File: config.mk
export PLATFORM = ihp-sg13g2
export DESIGN_NAME = shot_resolver_flat
export DESIGN_NICKNAME = d
export VERILOG_FILES = /design/src/rtl/shot_resolver_if.sv /design/src/rtl/shot_resolver.sv /design/src/flat_wrapper.sv
export SDC_FILE = /design/constraint.sdc
export NUM_CORES = 1
export LEC_CHECK = 0
export ABC_AREA = 1
export BUFFER_PORTS_ARGS = -buffer_cell sg13g2_buf_2
export CORE_AREA = 22 22 216 219
export CTS_CLUSTER_SIZE = 4
export DETAILED_ROUTE_END_ITERATION = 10
export DIE_AREA = 0 0 238 241
export GPL_TIMING_DRIVEN = 0
export HOLD_SLACK_MARGIN = 0.06
export PLACE_DENSITY = 0.67
export SLEW_MARGIN = 20
export SYNTH_ARGS = -nofsm -noshare
export SYNTH_HDL_FRONTEND = slang
export SYNTH_SLANG_ARGS = --single-unit
File: constraint.sdc
create_clock -name clk -period 1.97 [get_ports clk]
set_input_delay 0.2955 -clock clk [delete_from_list [all_inputs] [get_ports clk]]
set_output_delay 0.2955 -clock clk [all_outputs]
set_load 0.1 [all_outputs]
File: src/rtl/shot_resolver_if.sv
// Cursor/button inputs and board/turn outputs shared between the resolver
// and the cursor controller, renderer and turn counter around it.
interface shot_resolver_if;
  logic         btn_c;
  logic [3:0]   sprite_row;
  logic [3:0]   sprite_col;
  logic [199:0] cell_status_flat;
  logic [4:0]   turns_left;
  logic         shot_pulse;
  logic         repeat_pulse;
  logic         game_won;
  logic         game_lost;

  modport master (
    output btn_c, sprite_row, sprite_col,
    input  cell_status_flat, turns_left, shot_pulse, repeat_pulse, game_won, game_lost
  );

  modport slave (
    input  btn_c, sprite_row, sprite_col,
    output cell_status_flat, turns_left, shot_pulse, repeat_pulse, game_won, game_lost
  );
endinterface

File: src/rtl/shot_resolver.sv
// Battleship fire/turn engine: debounces the fire button, resolves each shot
// against a fixed ship map and tracks board status, remaining turns and win/lose.
module shot_resolver #(
  parameter int          DEBOUNCE_CYCLES = 1_000_000,
  parameter logic [4:0]  TURNS_INIT      = 5'd20,
  parameter logic [99:0] SHIP_MAP        = 100'h00C00003800000E000780001F,
  parameter logic [6:0]  HITS_TO_WIN     = 7'd17
) (
  input logic             clk,
  input logic             reset,
  shot_resolver_if.slave  bus
);

  localparam int CW = (DEBOUNCE_CYCLES > 1) ? $clog2(DEBOUNCE_CYCLES) : 1;
  localparam logic [CW-1:0] CNT_MAX = CW'(DEBOUNCE_CYCLES - 1);

  typedef enum logic [2:0] {IDLE, CHECK, WON, LOST, CLEAR} state_t;

  logic          sync0, sync1, stable;
  logic [CW-1:0] db_cnt;
  logic          fire_req;

  state_t        state;
  logic [3:0]    row_q, col_q;
  logic [199:0]  cells;
  logic [4:0]    turns;
  logic [6:0]    hits;
  logic          shot_pulse_q, repeat_pulse_q, won_q, lost_q;

  logic [6:0]    idx;
  logic [1:0]    cur_status;
  logic          is_ship;
  logic [6:0]    hits_next;
  logic [4:0]    turns_next;

  // The counter only runs while the synced level disagrees with the stable
  // level, so any bounce back to the stable level restarts the wait.
  always_ff @(posedge clk or negedge reset) begin
    if (!reset) begin
      sync0    <= 1'b0;
      sync1    <= 1'b0;
      stable   <= 1'b0;
      db_cnt   <= '0;
      fire_req <= 1'b0;
    end else begin
      sync0    <= bus.btn_c;
      sync1    <= sync0;
      fire_req <= 1'b0;
      if (sync1 != stable) begin
        if (db_cnt == CNT_MAX) begin
          stable   <= sync1;
          db_cnt   <= '0;
          fire_req <= sync1;
        end else begin
          db_cnt <= db_cnt + 1'b1;
        end
      end else begin
        db_cnt <= '0;
      end
    end
  end

  assign idx        = 7'(row_q) * 7'd10 + 7'(col_q);
  assign cur_status = cells[{idx, 1'b0} +: 2];
  assign is_ship    = SHIP_MAP[idx];
  assign hits_next  = hits + {6'd0, is_ship};
  assign turns_next = turns - 5'd1;

  always_ff @(posedge clk or negedge reset) begin
    if (!reset) begin
      state          <= IDLE;
      row_q          <= '0;
      col_q          <= '0;
      cells          <= '0;
      turns          <= TURNS_INIT;
      hits           <= '0;
      shot_pulse_q   <= 1'b0;
      repeat_pulse_q <= 1'b0;
      won_q          <= 1'b0;
      lost_q         <= 1'b0;
    end else begin
      shot_pulse_q   <= 1'b0;
      repeat_pulse_q <= 1'b0;
      case (state)
        IDLE: begin
          if (fire_req && bus.sprite_row < 4'd10 && bus.sprite_col < 4'd10) begin
            row_q <= bus.sprite_row;
            col_q <= bus.sprite_col;
            state <= CHECK;
          end
        end
        CHECK: begin
          if (cur_status != 2'b00) begin
            repeat_pulse_q <= 1'b1;
            state          <= IDLE;
          end else begin
            cells[{idx, 1'b0} +: 2] <= is_ship ? 2'b10 : 2'b01;
            turns        <= turns_next;
            hits         <= hits_next;
            shot_pulse_q <= 1'b1;
            // A win on the final turn takes priority over running out of turns.
            if (hits_next == HITS_TO_WIN) begin
              state <= WON;
              won_q <= 1'b1;
            end else if (turns_next == 5'd0) begin
              state  <= LOST;
              lost_q <= 1'b1;
            end else begin
              state <= IDLE;
            end
          end
        end
        WON, LOST: begin
          if (fire_req) state <= CLEAR;
        end
        CLEAR: begin
          cells  <= '0;
          turns  <= TURNS_INIT;
          hits   <= '0;
          won_q  <= 1'b0;
          lost_q <= 1'b0;
          state  <= IDLE;
        end
        default: state <= IDLE;
      endcase
    end
  end

  assign bus.cell_status_flat = cells;
  assign bus.turns_left       = turns;
  assign bus.shot_pulse       = shot_pulse_q;
  assign bus.repeat_pulse     = repeat_pulse_q;
  assign bus.game_won         = won_q;
  assign bus.game_lost        = lost_q;

endmodule

File: src/flat_wrapper.sv
// flat-port wrapper written by rule: the top's interface ports become plain ports
module shot_resolver_flat 
#(
  parameter int          DEBOUNCE_CYCLES = 1_000_000,
  parameter logic [4:0]  TURNS_INIT      = 5'd20,
  parameter logic [99:0] SHIP_MAP        = 100'h00C00003800000E000780001F,
  parameter logic [6:0]  HITS_TO_WIN     = 7'd17
)
  (clk, reset, bus_btn_c, bus_sprite_row, bus_sprite_col, bus_cell_status_flat, bus_turns_left, bus_shot_pulse, bus_repeat_pulse, bus_game_won, bus_game_lost);
  shot_resolver_if bus_i ();
  input logic clk;
  input logic reset;
  input wire logic [$bits(bus_i.btn_c)-1:0] bus_btn_c;
  input wire logic [$bits(bus_i.sprite_row)-1:0] bus_sprite_row;
  input wire logic [$bits(bus_i.sprite_col)-1:0] bus_sprite_col;
  output wire logic [$bits(bus_i.cell_status_flat)-1:0] bus_cell_status_flat;
  output wire logic [$bits(bus_i.turns_left)-1:0] bus_turns_left;
  output wire logic [$bits(bus_i.shot_pulse)-1:0] bus_shot_pulse;
  output wire logic [$bits(bus_i.repeat_pulse)-1:0] bus_repeat_pulse;
  output wire logic [$bits(bus_i.game_won)-1:0] bus_game_won;
  output wire logic [$bits(bus_i.game_lost)-1:0] bus_game_lost;
  assign bus_i.btn_c = bus_btn_c;
  assign bus_i.sprite_row = bus_sprite_row;
  assign bus_i.sprite_col = bus_sprite_col;
  assign bus_cell_status_flat = bus_i.cell_status_flat;
  assign bus_turns_left = bus_i.turns_left;
  assign bus_shot_pulse = bus_i.shot_pulse;
  assign bus_repeat_pulse = bus_i.repeat_pulse;
  assign bus_game_won = bus_i.game_won;
  assign bus_game_lost = bus_i.game_lost;
  shot_resolver #(.DEBOUNCE_CYCLES(DEBOUNCE_CYCLES), .TURNS_INIT(TURNS_INIT), .SHIP_MAP(SHIP_MAP), .HITS_TO_WIN(HITS_TO_WIN)) u_core (.clk(clk), .reset(reset), .bus(bus_i));
endmodule
==> results of run 1 <==
==> worst max-delay path: stages (launching register included) <==
cell and delay (ps):
sg13g2_dfrbpq_2 210, sg13g2_nand2_2 50, sg13g2_inv_2 30, sg13g2_nor2_2 80, sg13g2_xnor2_1 170, sg13g2_buf_1 200, sg13g2_buf_8 130, sg13g2_buf_1 100
sg13g2_a21oi_1 50, sg13g2_or3_1 200, sg13g2_nand4_1 70, sg13g2_a21oi_1 90, sg13g2_a22oi_1 100, sg13g2_buf_2 120, sg13g2_nand2_2 100, sg13g2_buf_2 110
sg13g2_nor2b_2 90, sg13g2_buf_8 110, sg13g2_buf_16 80, sg13g2_buf_16 70, sg13g2_buf_16 70, sg13g2_buf_8 70, sg13g2_a21oi_2 60, sg13g2_nor2_2 50
==> synthesized netlist by cell type <==
| cell type | number | share of area [%] |
|---|---|---|
| sg13g2_nor2_1 | 132 | 6.5 |
| sg13g2_a21o_1 | 1 | 0.086 |
| sg13g2_mux2_1 | 2 | 0.25 |
| sg13g2_buf_8 | 2 | 0.32 |
| sg13g2_nand2b_1 | 41 | 2.5 |
| sg13g2_a21oi_2 | 2 | 0.20 |
| sg13g2_nand3_1 | 55 | 3.4 |
| sg13g2_nor2_2 | 4 | 0.29 |
| sg13g2_nand3b_1 | 7 | 0.60 |
| sg13g2_nor2b_1 | 7 | 0.43 |
| sg13g2_nand2_2 | 19 | 1.4 |
| sg13g2_xor2_1 | 3 | 0.29 |
| sg13g2_inv_8 | 1 | 0.12 |
| sg13g2_or3_1 | 1 | 0.086 |
| sg13g2_buf_1 | 126 | 6.2 |
| sg13g2_inv_2 | 4 | 0.20 |
| sg13g2_nor3_1 | 34 | 2.1 |
| sg13g2_dfrbpq_1 | 151 | 50 |
| sg13g2_o21ai_1 | 11 | 0.68 |
| sg13g2_xnor2_1 | 12 | 1.2 |
| sg13g2_nor2b_2 | 6 | 0.52 |
| sg13g2_a22oi_1 | 44 | 3.2 |
| sg13g2_inv_1 | 118 | 4.3 |
| sg13g2_buf_4 | 4 | 0.39 |
| sg13g2_nand4_1 | 16 | 1.2 |
| sg13g2_nor3_2 | 1 | 0.11 |
| sg13g2_buf_2 | 16 | 0.98 |
| sg13g2_and2_1 | 1 | 0.061 |
| sg13g2_nand2_1 | 83 | 4.1 |
| sg13g2_nor4_1 | 3 | 0.22 |
| sg13g2_and3_1 | 2 | 0.17 |
| sg13g2_tielo | 1 | 0.049 |
| sg13g2_a221oi_1 | 2 | 0.20 |
| sg13g2_a21oi_1 | 123 | 7.6 |
==> cells by family after synthesis <==
logic type,synth area share [%]
and+or+nand+nor,23.6
buffers and inverters,12.6
AOI/OAI and AO/OA,11.9
DFF,50.1
xor gates and xnor gates,1.47
muxes,0.246
other,0.0492
==> cells in the final DEF (no fill, tap or decap), types with 10 or more instances in the layout <==
cell type,count
sg13g2_nand2_2,42
sg13g2_buf_8,68
sg13g2_inv_2,17
sg13g2_buf_2,137
sg13g2_a21oi_1,63
sg13g2_a21oi_2,62
sg13g2_nand2_1,60
sg13g2_dfrbpq_1,144
sg13g2_buf_1,286
sg13g2_nand4_1,16
sg13g2_xnor2_1,12
sg13g2_buf_16,54
sg13g2_tielo,100
sg13g2_nor2_1,82
sg13g2_nor3_2,10
sg13g2_inv_1,112
sg13g2_a22oi_1,44
sg13g2_o21ai_1,11
sg13g2_nor3_1,25
sg13g2_nand3_1,55
sg13g2_nor2_2,54
sg13g2_nand2b_1,41
==> repair_timing <==
action / CTS / global route
cloned: 0 / 0
resized for setup: 248 / 138
endpoints found under the hold margin: 1 / 4
pin swaps: 57 / 56
endpoints found under the setup margin: 120 / 122
setup buffers: 141 / 55
hold buffers: 1 / 4
==> worst min-delay path by stage <==
stage / from / end / depth (start not counted)
after floorplan: u_core.sync0 / u_core.sync1 / 0
after global placement: u_core.sync0 / u_core.sync1 / 0
after detailed placement: u_core.sync0 / u_core.sync1 / 0
after CTS: bus_sprite_col[0] / u_core.col_q[0] / 3
after global routing: bus_sprite_col[2] / u_core.col_q[2] / 3
final: bus_sprite_col[3] / u_core.col_q[3] / 3
==> routing by layer <==
metal | share of wire [%] | vias to the layer above | wire length, um
Metal2 | 48 | 4297 | 24800
Metal1 | - | 4330 | -
Metal4 | 14 | 44 | 7270
Metal3 | 38 | 804 | 19900
Metal5 | 0.44 | - | 231
==> flip-flops by register name, summed over array words and instances (netlist names) <==
name,count
u_core.bus.turns_left,5
u_core.hits,7
u_core.state,3
u_core.stable,1
u_core.bus.shot_pulse,1
u_core.col_q,4
u_core.bus.cell_status_flat,100
u_core.bus.repeat_pulse,1
u_core.bus.game_won,1
u_core.sync1,1
u_core.db_cnt,20
u_core.bus.game_lost,1
u_core.fire_req,1
u_core.sync0,1
u_core.row_q,4
==> per-stage QoR <==
| step | instances | hold WS [ps] | TNS [ps] |
|---|---|---|---|
| 5_1_grt | 1554 | 102 | -69050 |
| 6_report | 1554 | 115 | -50750 |
| 2_1_floorplan | 1134 | 184 | -120 |
| 3_3_place_gp | 1253 | 185 | -131960 |
| 4_1_cts | 1510 | 79.7 | -24570 |
| 3_5_place_dp | 1327 | 189 | -116330 |
==> cell type report <==
type,count,area share (%)
Timing Repair Buffer,365,19.9
Multi-Input combinational cell,612,27.2
Clock buffer,50,6.67
Buffer,144,6.86
Inverter,123,3.19
Sequential cell,151,32.7
Tie cell,100,3.20
Clock inverter,9,0.216
==> power breakdown <==
group	switching, uW	internal (uW)	total, uW
Combinational	453	52.5	506
Clock	1120	2430	3550
Sequential	2.41	4140	4150
Total	1580	6620	8210
==> impl_metrics.prom, run 1 <==
# TYPE chip_impl_metric gauge
chip_impl_metric{name="cts.sinks",unit=""} 151
chip_impl_metric{name="syn-instance-count",unit=""} 1035
chip_impl_metric{name="grt_pass1_wl",unit="um"} 71300
chip_impl_metric{name="detail_route.iter0.violations",unit=""} 908
chip_impl_metric{name="avgRoutedWirePerCell",unit="um"} 33.6
chip_impl_metric{name="insertedDiodeCount",unit=""} 0
chip_impl_metric{name="metal4_demand_to_capacity_share_in_global_routing",unit="%"} 2.39
chip_impl_metric{name="ant_nets",unit=""} 0
chip_impl_metric{name="setup.reg_to_reg.worst_slack",unit="ps"} -580
chip_impl_metric{name="postRouteWirelength",unit="um"} 52300
chip_impl_metric{name="arrival_time_at_the_worst_endpoint",unit="ps"} 2800
chip_impl_metric{name="vert_die_dim",unit="um"} 241
chip_impl_metric{name="max_slew.worst_pin.slew",unit="ps"} 411
chip_impl_metric{name="layout_worst_path_cycle_share",unit="%"} 129
chip_impl_info{name="worstSetupEndpoint",value="u_core.bus.cell_status_flat[38]"} 1
chip_impl_metric{name="grt_pass1_vias",unit=""} 8651
chip_impl_metric{name="finish.net_count",unit=""} 1557
chip_impl_metric{name="tapcell.inserted",unit=""} 0
chip_impl_metric{name="routabilityCongestion",unit=""} 0.545
chip_impl_metric{name="fin_util",unit="%"} 60.6
chip_impl_metric{name="io_buffers",unit=""} 119
chip_impl_metric{name="synth_sequential_area_ratio",unit="%"} 50.1
chip_impl_metric{name="average_size_of_a_mapped_cell",unit="um2"} 14.3
chip_impl_metric{name="fillerInstances",unit=""} 1856
chip_impl_metric{name="timing.final.max_slew_violations",unit=""} 0
chip_impl_metric{name="power.leakage",unit="uW"} 1.14
chip_impl_info{name="gr-max-usage-layer",value="Metal2"} 1
chip_impl_metric{name="critical_path.max_fanout",unit=""} 8
chip_impl_info{name="min-delay-path-class",value="in2reg"} 1
chip_impl_metric{name="largest_net_degree_at_the_start_of_global_routing",unit=""} 17
chip_impl_info{name="rsz0062_at_grt",value="true"} 1
chip_impl_metric{name="placeableCoreArea",unit="um2"} 37400
chip_impl_metric{name="track_usage",unit="%"} 11.2
chip_impl_metric{name="total_congestion_overflow_after_global_routing",unit=""} 0
chip_impl_metric{name="finish.instance_area",unit="um2"} 22700
chip_impl_metric{name="period_minus_slack",unit="ps"} 2550
chip_impl_metric{name="hpwlAfterDp",unit="um"} 35500
chip_impl_info{name="cts_tree",value="done"} 1
chip_impl_metric{name="numCtsBuffers",unit=""} 49
chip_impl_info{name="endpoint_kind_of_the_worst_setup_timing_path",value="flip-flop"} 1
chip_impl_metric{name="multiInputGateArea",unit="um2"} 6170
chip_impl_info{name="reg2reg_launch_point",value="u_core.row_q[1]"} 1
chip_impl_info{name="worstSetupPathType",value="reg2reg"} 1
chip_impl_metric{name="ffs_latches_synth",unit=""} 151
chip_impl_metric{name="yosysWarningCount",unit=""} 1
chip_impl_metric{name="post_synth_instance_area",unit="um2"} 14800
chip_impl_metric{name="worst_skew_pair.late_latency",unit="ps"} 380
chip_impl_metric{name="timing.max_slew.rel_slack",unit="%"} 83.6
chip_impl_info{name="ctsRootBufferMaster",value="sg13g2_buf_8"} 1
chip_impl_info{name="run_status",value="finished, violations left"} 1
chip_impl_metric{name="use_metal3",unit="%"} 15.7
chip_impl_metric{name="maxCapViolCount",unit=""} 0
chip_impl_metric{name="pins_over_their_fanout_limit",unit=""} 1
chip_impl_metric{name="power_density",unit="nW/um2"} 362
chip_impl_metric{name="detail_route.drc_violations",unit=""} 0
chip_impl_metric{name="sequential_cell_area",unit="um2"} 7410
chip_impl_metric{name="route.vias.total",unit=""} 9475
chip_impl_metric{name="total_power",unit="uW"} 8210
chip_impl_info{name="crit-reg2reg-capture",value="u_core.bus.cell_status_flat[38]"} 1
chip_impl_metric{name="peak_freq",unit="GHz"} 0.393
chip_impl_metric{name="fin_ws",unit="ps"} -576
chip_impl_metric{name="placement_rows",unit=""} 51
chip_impl_metric{name="clk_pin_slew_worst_paths",unit="ps"} 30
chip_impl_metric{name="timing.clock.skew",unit="ps"} 11.5
chip_impl_metric{name="pin_count",unit=""} 220
chip_impl_metric{name="initial_utilization",unit="%"} 39.5
chip_impl_info{name="critPathLaunchType",value="flip-flop"} 1
chip_impl_metric{name="via_per_inst",unit=""} 6.10
chip_impl_metric{name="dp_worst_setup_slack",unit="ps"} -1230
chip_impl_metric{name="grt_antenna_before_repair",unit=""} 0
chip_impl_metric{name="postPlaceCellArea",unit="um2"} 17100
chip_impl_info{name="crit_path_start",value="u_core.row_q[1]"} 1
chip_impl_metric{name="endpoints_failing_hold",unit=""} 0
chip_impl_metric{name="metal2_usage",unit="%"} 28.7
chip_impl_metric{name="drive_gt1_share",unit="%"} 30.3
chip_impl_metric{name="dieArea",unit="um2"} 57400
chip_impl_metric{name="crit_required",unit="ps"} 2220
chip_impl_metric{name="floorplan.die.width",unit="um"} 238
chip_impl_metric{name="h-tree-depth",unit=""} 5
chip_impl_metric{name="rr_worst_depth",unit=""} 23
chip_impl_metric{name="power.ir.vdd_worst",unit="mV"} 10.8
chip_impl_metric{name="ctsLongestPathBuffers",unit=""} 3
chip_impl_metric{name="drt-pass1-iter-count",unit=""} 5
chip_impl_metric{name="setup-violations-final",unit=""} 117
chip_impl_info{name="violated_checks",value="max-fanout violations, negative setup slack"} 1
chip_impl_metric{name="ys_types",unit=""} 34
chip_impl_metric{name="area_growth",unit="%"} 53.5
Note: power is estimated with default switching activity, not from simulation.
==> inputs of run 2 (changes only) <==
--- a/config.mk
+++ b/config.mk
@@ -5,15 +5,15 @@
 export SDC_FILE = /design/constraint.sdc
 export NUM_CORES = 1
 export LEC_CHECK = 0
-export ABC_AREA = 1
+export ABC_AREA = 0
 export BUFFER_PORTS_ARGS = -buffer_cell sg13g2_buf_2
-export CORE_AREA = 22 22 216 219
+export CORE_AREA = 22 22 206 209
 export CTS_CLUSTER_SIZE = 4
 export DETAILED_ROUTE_END_ITERATION = 10
-export DIE_AREA = 0 0 238 241
+export DIE_AREA = 0 0 228 231
 export GPL_TIMING_DRIVEN = 0
 export HOLD_SLACK_MARGIN = 0.06
-export PLACE_DENSITY = 0.67
+export PLACE_DENSITY = 0.77
 export SLEW_MARGIN = 20
 export SYNTH_ARGS = -nofsm -noshare
 export SYNTH_HDL_FRONTEND = slang
==> run 2 against run 1 <==
Compared with the run above:
- the flow still finishes with violations (max-fanout violations, negative setup slack)
- register-to-register slack improved by 100 ps
- largest power group unchanged
- utilization increased by 3.7 points
- cell count shrank 9.7%
- largest cell class unchanged
- via count fell by 5.8%
- clock skew is 0.85 ps lower
- sequential cell count stayed put
- global-route usage increased by 0.36 points
- worst setup slack better by 100 ps
- combinational power shrank 0.8%
==> impl_metrics.prom, run 2 <==
# TYPE chip_impl_metric gauge
chip_impl_info{name="cts_tree",value="done"} 1
chip_impl_metric{name="worst_skew_pair.late_latency",unit="ps"} 380
chip_impl_metric{name="power_density",unit="nW/um2"} 373
chip_impl_metric{name="period_minus_slack",unit="ps"} 2450
chip_impl_metric{name="route.vias.total",unit=""} 8928
chip_impl_info{name="run_status",value="finished, violations left"} 1
chip_impl_info{name="synth_flop_cell",value="sg13g2_dfrbpq_1"} 1
chip_impl_metric{name="endpoints_failing_hold",unit=""} 0
chip_impl_metric{name="post_place_cells",unit=""} 1281
chip_impl_info{name="mostFrequentLayoutCells",value="sg13g2_buf_1, sg13g2_dfrbpq_1, sg13g2_nand2_1"} 1
chip_impl_metric{name="postRouteWirelength",unit="um"} 47900
chip_impl_metric{name="finish.instance_area",unit="um2"} 21900
chip_impl_metric{name="io_buffers",unit=""} 119
chip_impl_metric{name="pins_over_their_fanout_limit",unit=""} 1
chip_impl_metric{name="total_congestion_overflow_after_global_routing",unit=""} 0
chip_impl_metric{name="critical_path.max_fanout",unit=""} 8
chip_impl_metric{name="cts.sinks",unit=""} 151
chip_impl_metric{name="ctsLongestPathBuffers",unit=""} 3
chip_impl_metric{name="fin_ws",unit="ps"} -475
chip_impl_info{name="final_common_cell",value="sg13g2_buf_1"} 1
chip_impl_metric{name="maxCapViolCount",unit=""} 0
chip_impl_metric{name="numCtsBuffers",unit=""} 49
chip_impl_info{name="ctsRootBufferMaster",value="sg13g2_buf_8"} 1
chip_impl_metric{name="total_power",unit="uW"} 8180
chip_impl_metric{name="avgRoutedWirePerCell",unit="um"} 34.2
chip_impl_metric{name="setup.reg_to_reg.worst_slack",unit="ps"} -480
chip_impl_metric{name="timing.final.max_slew_violations",unit=""} 0
chip_impl_metric{name="drt-pass1-iter-count",unit=""} 5
chip_impl_info{name="endpoint_kind_of_the_worst_setup_timing_path",value="flip-flop"} 1
chip_impl_info{name="violated_checks",value="max-fanout violations, negative setup slack"} 1
chip_impl_metric{name="pin_count",unit=""} 220
chip_impl_metric{name="floorplan.die.width",unit="um"} 228
chip_impl_metric{name="via_per_inst",unit=""} 6.36
chip_impl_metric{name="largest_net_degree_at_the_start_of_global_routing",unit=""} 17
chip_impl_metric{name="post_synth_instance_area",unit="um2"} 16000
chip_impl_metric{name="drive_gt1_share",unit="%"} 21.2
chip_impl_metric{name="grt_pass1_wl",unit="um"} 68400
chip_impl_metric{name="yosysWarningCount",unit=""} 1
chip_impl_metric{name="finish.net_count",unit=""} 1407
chip_impl_metric{name="layout.cells.non_filler",unit=""} 1403
chip_impl_metric{name="power.ir.vdd_worst",unit="mV"} 4.58
chip_impl_metric{name="setup-violations-final",unit=""} 118
chip_impl_info{name="synth_top_cell_by_area",value="sg13g2_dfrbpq_1"} 1
chip_impl_info{name="worstSetupPathType",value="reg2reg"} 1
chip_impl_metric{name="detail_route.iter0.violations",unit=""} 711
chip_impl_metric{name="synth_top_area_share",unit="%"} 46.2
chip_impl_metric{name="dieArea",unit="um2"} 52700
chip_impl_metric{name="fin_worst_hold_slack",unit="ps"} 83.0
chip_impl_metric{name="area_growth",unit="%"} 36.9
chip_impl_metric{name="tapcell.inserted",unit=""} 0
chip_impl_info{name="netlist_top_cells_area",value="sg13g2_dfrbpq_1, sg13g2_o21ai_1, sg13g2_nand2_1, sg13g2_buf_1, sg13g2_mux4_1"} 1
chip_impl_metric{name="detail_route.drc_violations",unit=""} 0
chip_impl_metric{name="dr_wl_metal3",unit="um"} 20700
chip_impl_metric{name="grt_antenna_before_repair",unit=""} 0
chip_impl_metric{name="layout_worst_path_cycle_share",unit="%"} 124
chip_impl_metric{name="placement_rows",unit=""} 49
chip_impl_metric{name="ffs_latches_synth",unit=""} 151
chip_impl_metric{name="routabilityCongestion",unit=""} 0.597
chip_impl_metric{name="track_usage",unit="%"} 11.6
chip_impl_metric{name="initial_utilization",unit="%"} 47.0
chip_impl_metric{name="arrival_time_at_the_worst_endpoint",unit="ps"} 2680
chip_impl_metric{name="postPlaceCellArea",unit="um2"} 18400
chip_impl_metric{name="timing.clock.skew",unit="ps"} 10.6
chip_impl_info{name="synth.cells.most_frequent",value="sg13g2_dfrbpq_1, sg13g2_nand2_1, sg13g2_buf_1"} 1
chip_impl_metric{name="metal4_wirelength_from_detailed_routing",unit="um"} 4420
chip_impl_metric{name="grt_pass1_vias",unit=""} 8658
chip_impl_metric{name="metal2_length",unit="um"} 22400
chip_impl_metric{name="clk_pin_slew_worst_paths",unit="ps"} 30
chip_impl_metric{name="average_size_of_a_mapped_cell",unit="um2"} 16.3
chip_impl_metric{name="synth_sequential_area_ratio",unit="%"} 46.2
chip_impl_metric{name="ys_types",unit=""} 35
chip_impl_metric{name="ant_nets",unit=""} 0
chip_impl_metric{name="syn-instance-count",unit=""} 983
chip_impl_info{name="rsz0062_at_grt",value="true"} 1
chip_impl_metric{name="h-tree-depth",unit=""} 5
chip_impl_metric{name="vert_die_dim",unit="um"} 231
chip_impl_metric{name="insertedDiodeCount",unit=""} 0
chip_impl_metric{name="max_slew.worst_pin.slew",unit="ps"} 730
chip_impl_metric{name="power.leakage",unit="uW"} 0.958
chip_impl_metric{name="timing.max_slew.rel_slack",unit="%"} 70.9
chip_impl_metric{name="peak_freq",unit="GHz"} 0.409
chip_impl_info{name="critPathLaunchType",value="flip-flop"} 1
chip_impl_metric{name="dp_worst_setup_slack",unit="ps"} -1620
chip_impl_metric{name="largest_register_ff_count",unit=""} 100
chip_impl_info{name="min-delay-path-class",value="in2reg"} 1
chip_impl_metric{name="crit_required",unit="ps"} 2200
chip_impl_metric{name="placeableCoreArea",unit="um2"} 34100
chip_impl_metric{name="hpwlAfterDp",unit="um"} 34800
[run 2: cell count changes after synthesis, moves of 29 or more]
| cell | previous run | this run |
|---|---|---|
| sg13g2_inv_1 | 118 | 27 |
| sg13g2_o21ai_1 | 11 | 126 |
| sg13g2_a21oi_1 | 123 | 17 |
| sg13g2_nand2_1 | 83 | 151 |
| sg13g2_mux2_1 | 2 | 31 |
| sg13g2_nor2_1 | 132 | 63 |
| sg13g2_a22oi_1 | 44 | 1 |
[run 2: layout make-up]
cell class	instances	area, um2
Fill cell	1546	12200
Tie cell	100	726
Multi-Input combinational cell	629	6870
Inverter	28	169
Buffer	163	1800
Clock buffer	49	1500
Timing Repair Buffer	274	3390
Clock inverter	9	49.0
Sequential cell	151	7400
[run 2: critical path: stages (launching register included)]
cell and delay (ps):
sg13g2_dfrbpq_1 180, sg13g2_buf_8 80, sg13g2_buf_1 70, sg13g2_nor2_1 130
sg13g2_nand3b_1 140, sg13g2_nand3_1 150, sg13g2_xnor2_1 140, sg13g2_buf_2 120
sg13g2_nand3_1 160, sg13g2_xnor2_1 170, sg13g2_buf_1 220, sg13g2_nand3_1 160
sg13g2_or2_2 200, sg13g2_buf_8 100, sg13g2_buf_16 70, sg13g2_buf_2 80
sg13g2_o21ai_1 110
[run 2: worst paths after layout]
kind,startpoint,end,cells past startpoint
max in group asynchronous,reset,u_core.bus.cell_status_flat[18],5
min in group asynchronous,reset,u_core.bus.cell_status_flat[54],3
max,u_core.col_q[2],u_core.bus.cell_status_flat[32],16
min,bus_sprite_col[0],u_core.col_q[0],3
max reg2reg,u_core.col_q[2],u_core.bus.cell_status_flat[32],16
min reg2reg,u_core.sync0,u_core.sync1,0
[run 2: power by group]
part,switching [uW],internal [uW]
clock network,1130,2420
registers,3.22,4120
logic,451,50.6
[run 2: repair_timing]
item / 4_1_cts / 5_1_grt
endpoints found under the hold margin: 1 / 1
endpoints found under the setup margin: 121 / 122
cloned: 0 / 0
gates resized for setup: 147 / 35
setup buffers: 48 / 27
hold buffers: 1 / 1
pin swaps: 88 / 31
[run 2: cell families after synthesis]
kind of cell           Yosys count  share of synthesized area, %
AND/OR/NAND/NOR                373                          19.9
buffers and inverters          202                          11.5
other                            1                        0.0454
AO/OA/AOI/OAI                  164                          9.91
multiplexers                    54                          8.99
XOR/XNOR                        38                          3.45
flip-flops                     151                          46.2
[run 2: metal layers]
layer | up-vias | part of all wire (%) | global-route usage [%]
Metal1 | 4135 | - | -
Metal4 | 35 | 9.2 | 1.48
Metal3 | 587 | 43 | 18.0
Metal2 | 4171 | 47 | 27.7
Metal5 | - | 0.83 | 0.324
[run 2: through the flow]
| step | TNS [ps] | util [%] |
|---|---|---|
| 2_1_floorplan | 0 | - |
| 3_3_place_gp | -88760 | 52.3 |
| 3_5_place_dp | -137530 | 54.0 |
| 4_1_cts | -35110 | 63.3 |
| 5_1_grt | -53760 | 64.3 |
| 6_report | -43930 | 64.3 |
==> inputs of run 3 (changes only) <==
--- a/config.mk
+++ b/config.mk
@@ -6,14 +6,14 @@
 export NUM_CORES = 1
 export LEC_CHECK = 0
 export ABC_AREA = 0
-export BUFFER_PORTS_ARGS = -buffer_cell sg13g2_buf_2
-export CORE_AREA = 22 22 206 209
+export CORE_AREA = 22 22 188 191
 export CTS_CLUSTER_SIZE = 4
 export DETAILED_ROUTE_END_ITERATION = 10
-export DIE_AREA = 0 0 228 231
+export DIE_AREA = 0 0 210 213
+export DONT_BUFFER_PORTS = 1
 export GPL_TIMING_DRIVEN = 0
 export HOLD_SLACK_MARGIN = 0.06
-export PLACE_DENSITY = 0.77
+export PLACE_DENSITY = 0.8
 export SLEW_MARGIN = 20
 export SYNTH_ARGS = -nofsm -noshare
 export SYNTH_HDL_FRONTEND = slang
==> constraint.sdc (replaced) <==
create_clock -name clk -period 2.3 [get_ports clk]
set_input_delay 0.345 -clock clk [delete_from_list [all_inputs] [get_ports clk]]
set_output_delay 0.345 -clock clk [all_outputs]
set_load 0.1 [all_outputs]
==> run 3 against run 2 <==
Compared with the run above:
- the run still ends with max-fanout violations, negative setup slack unresolved
- combinational power shrank 25%
- clock power shrank 15%
- die area shrank 15%
==> impl_metrics.prom, run 3 (synthesized netlist as in run 2, its figures left out) <==
# TYPE chip_impl_metric gauge
chip_impl_info{name="critPathLaunchType",value="flip-flop"} 1
chip_impl_metric{name="power_density",unit="nW/um2"} 343
chip_impl_metric{name="timing.clock.skew",unit="ps"} 23.0
chip_impl_metric{name="clk_pin_slew_worst_paths",unit="ps"} 30
chip_impl_metric{name="period_minus_slack",unit="ps"} 2380
chip_impl_info{name="final_common_cell",value="sg13g2_buf_1"} 1
chip_impl_metric{name="metal2_length",unit="um"} 21400
chip_impl_metric{name="pin_count",unit=""} 220
chip_impl_info{name="worstSetupPathType",value="reg2reg"} 1
chip_impl_info{name="min-delay-path-class",value="in2reg"} 1
chip_impl_metric{name="timing.final.max_slew_violations",unit=""} 0
chip_impl_info{name="violated_checks",value="max-fanout violations, negative setup slack"} 1
chip_impl_metric{name="rr_worst_depth",unit=""} 15
chip_impl_metric{name="total_power",unit="uW"} 6940
chip_impl_metric{name="initial_utilization",unit="%"} 58.1
chip_impl_metric{name="via_per_inst",unit=""} 6.79
chip_impl_metric{name="pins_over_their_fanout_limit",unit=""} 1
chip_impl_metric{name="vert_die_dim",unit="um"} 213
chip_impl_metric{name="fin_ws",unit="ps"} -81.1
chip_impl_metric{name="insertedDiodeCount",unit=""} 0
chip_impl_metric{name="largest_register_ff_count",unit=""} 100
chip_impl_metric{name="metal4_wirelength_from_detailed_routing",unit="um"} 4370
chip_impl_metric{name="dr_wl_metal3",unit="um"} 19600
chip_impl_metric{name="critical_path.max_fanout",unit=""} 8
chip_impl_metric{name="sequential_cell_area",unit="um2"} 7400
chip_impl_metric{name="power.leakage",unit="uW"} 0.640
chip_impl_info{name="cts_tree",value="done"} 1
chip_impl_metric{name="peak_freq",unit="GHz"} 0.420
chip_impl_metric{name="crit_required",unit="ps"} 2530
chip_impl_info{name="worstHoldEndpoint",value="u_core.col_q[1]"} 1
chip_impl_info{name="reg2reg_launch_point",value="u_core.col_q[3]"} 1
chip_impl_metric{name="track_usage",unit="%"} 12.7
chip_impl_info{name="ctsRootBufferMaster",value="sg13g2_buf_8"} 1
chip_impl_metric{name="finish.instance_area",unit="um2"} 20200
chip_impl_metric{name="route.vias.total",unit=""} 8423
chip_impl_metric{name="largest_net_degree_at_the_start_of_global_routing",unit=""} 152
chip_impl_metric{name="grt_pass1_vias",unit=""} 7748
chip_impl_metric{name="multiInputGateArea",unit="um2"} 6850
chip_impl_metric{name="maxCapViolCount",unit=""} 0
chip_impl_metric{name="fin_util",unit="%"} 73.5
chip_impl_metric{name="detail_route.drc_violations",unit=""} 0
chip_impl_metric{name="placeableCoreArea",unit="um2"} 27500
chip_impl_metric{name="hpwlAfterDp",unit="um"} 31500
chip_impl_metric{name="floorplan.die.width",unit="um"} 210
chip_impl_metric{name="detail_route.iter0.violations",unit=""} 938
chip_impl_info{name="rsz0062_at_grt",value="true"} 1
chip_impl_metric{name="worst_skew_pair.late_latency",unit="ps"} 380
chip_impl_info{name="hp-start",value="bus_sprite_col[1]"} 1
chip_impl_metric{name="setup-violations-final",unit=""} 40
chip_impl_info{name="endpoint_kind_of_the_worst_setup_timing_path",value="flip-flop"} 1
chip_impl_metric{name="timing.max_slew.rel_slack",unit="%"} 68.2
chip_impl_metric{name="setup.reg_to_reg.worst_slack",unit="ps"} -80
chip_impl_metric{name="grt_pass1_wl",unit="um"} 63100
chip_impl_info{name="run_status",value="finished, violations left"} 1
chip_impl_metric{name="postRouteWirelength",unit="um"} 45600
chip_impl_metric{name="cts.sinks",unit=""} 151
chip_impl_info{name="crit-reg2reg-capture",value="u_core.bus.cell_status_flat[3]"} 1
chip_impl_metric{name="numCtsBuffers",unit=""} 49
chip_impl_metric{name="dieArea",unit="um2"} 44700
chip_impl_metric{name="arrival_time_at_the_worst_endpoint",unit="ps"} 2610
chip_impl_metric{name="fillerInstances",unit=""} 1066
chip_impl_metric{name="dp_worst_setup_slack",unit="ps"} -1280
chip_impl_metric{name="endpoints_failing_hold",unit=""} 0
chip_impl_metric{name="fin_setup_tns",unit="ps"} -1580
chip_impl_metric{name="power.ir.vdd_worst",unit="mV"} 3.38
chip_impl_metric{name="drt-pass1-iter-count",unit=""} 8
chip_impl_metric{name="area_growth",unit="%"} 26.5
chip_impl_metric{name="routabilityCongestion",unit=""} 0.632
chip_impl_metric{name="h-tree-depth",unit=""} 5
chip_impl_metric{name="drive_gt1_share",unit="%"} 13.5
chip_impl_metric{name="layout_worst_path_cycle_share",unit="%"} 104
chip_impl_metric{name="total_congestion_overflow_after_global_routing",unit=""} 0
chip_impl_metric{name="number_of_cells_on_the_worst_hold_path",unit=""} 2
chip_impl_metric{name="tapcell.inserted",unit=""} 0
chip_impl_metric{name="ctsLongestPathBuffers",unit=""} 3
chip_impl_metric{name="io_buffers",unit=""} 0
chip_impl_metric{name="placement_rows",unit=""} 44
chip_impl_metric{name="postPlaceCellArea",unit="um2"} 17100
chip_impl_metric{name="avgRoutedWirePerCell",unit="um"} 36.8
chip_impl_metric{name="finish.net_count",unit=""} 1244
chip_impl_info{name="mostFrequentLayoutCells",value="sg13g2_buf_1, sg13g2_nand2_1, sg13g2_dfrbpq_1"} 1
chip_impl_metric{name="grt_antenna_before_repair",unit=""} 0
chip_impl_metric{name="ant_nets",unit=""} 0
chip_impl_metric{name="max_slew.worst_pin.slew",unit="ps"} 797
## run 3: cell count changes in the layout (fill, tap and decap cells not counted), moves of 2 or more
cell | previous run | this run
sg13g2_buf_16 | 45 | 38
sg13g2_buf_8 | 64 | 66
sg13g2_buf_1 | 216 | 180
sg13g2_buf_2 | 141 | 19
sg13g2_and4_1 | 4 | 6
sg13g2_and4_2 | 2 | 0
## run 3: what timing repair did
| action | in CTS | in global routing |
|---|---|---|
| hold endpoints to repair | 1 | 0 |
| resized for setup | 104 | 55 |
| hold buffers | 1 | 0 |
| pin swaps | 25 | 54 |
| setup endpoints to repair | 118 | 113 |
| setup buffers | 28 | 28 |
## run 3: worst max path at each step
stage,start,to,slack [ps],depth (start not counted)
after floorplan,u_core.row_q[0],u_core.hits[1],270,13
after global placement,u_core.row_q[0],u_core.hits[1],-30,13
after detailed placement,u_core.col_q[1],u_core.bus.cell_status_flat[56],-1280,19
after CTS,u_core.row_q[1],u_core.bus.cell_status_flat[36],-30,18
after global routing,u_core.row_q[0],u_core.bus.cell_status_flat[3],-170,19
final,u_core.col_q[3],u_core.bus.cell_status_flat[3],-80,15
## run 3: worst max-delay path, cell delays in order, from the launching register on
cell and delay, ps:
sg13g2_dfrbpq_1 180, sg13g2_buf_8 90, sg13g2_xor2_1 240, sg13g2_mux2_1 220, sg13g2_a221oi_1 300, sg13g2_nand2b_1 140
sg13g2_nand4_1 120, sg13g2_a21oi_2 100, sg13g2_a221oi_1 110, sg13g2_buf_4 130, sg13g2_buf_16 80, sg13g2_or2_1 160
sg13g2_buf_8 120, sg13g2_buf_16 80, sg13g2_buf_16 80, sg13g2_o21ai_1 100
## run 3: cell type report
cell class	instances	area share, %
sequential	151	36.5
multi-input combinational	629	33.8
buffer	168	9.14
timing repair buffer	106	8.38
clock buffer	49	7.43
tie	100	3.58
inverter	28	0.833
clock inverter	9	0.242
## run 3: through the flow
stage,cells,hold WS (ps)
2_1_floorplan,1082,184
3_3_place_gp,1082,186
3_5_place_dp,1135,187
4_1_cts,1218,69.1
5_1_grt,1240,72.8
6_report,1240,82.1
## run 3: routing by layer
layer   vias to the layer above  global-route usage, %  part of all wire, %
Metal5                        -                      0                 0.68
Metal4                       37                  0.803                  9.6
Metal3                      648                   19.8                   43
Metal1                     3811                      -                    -
Metal2                     3927                   31.9                   47
## run 3: power by group
part	internal, uW	total, uW	switching, uW
clock network	2070	3020	950
registers	3530	3540	2.96
logic	31.3	376	345
total	5640	6940	1300
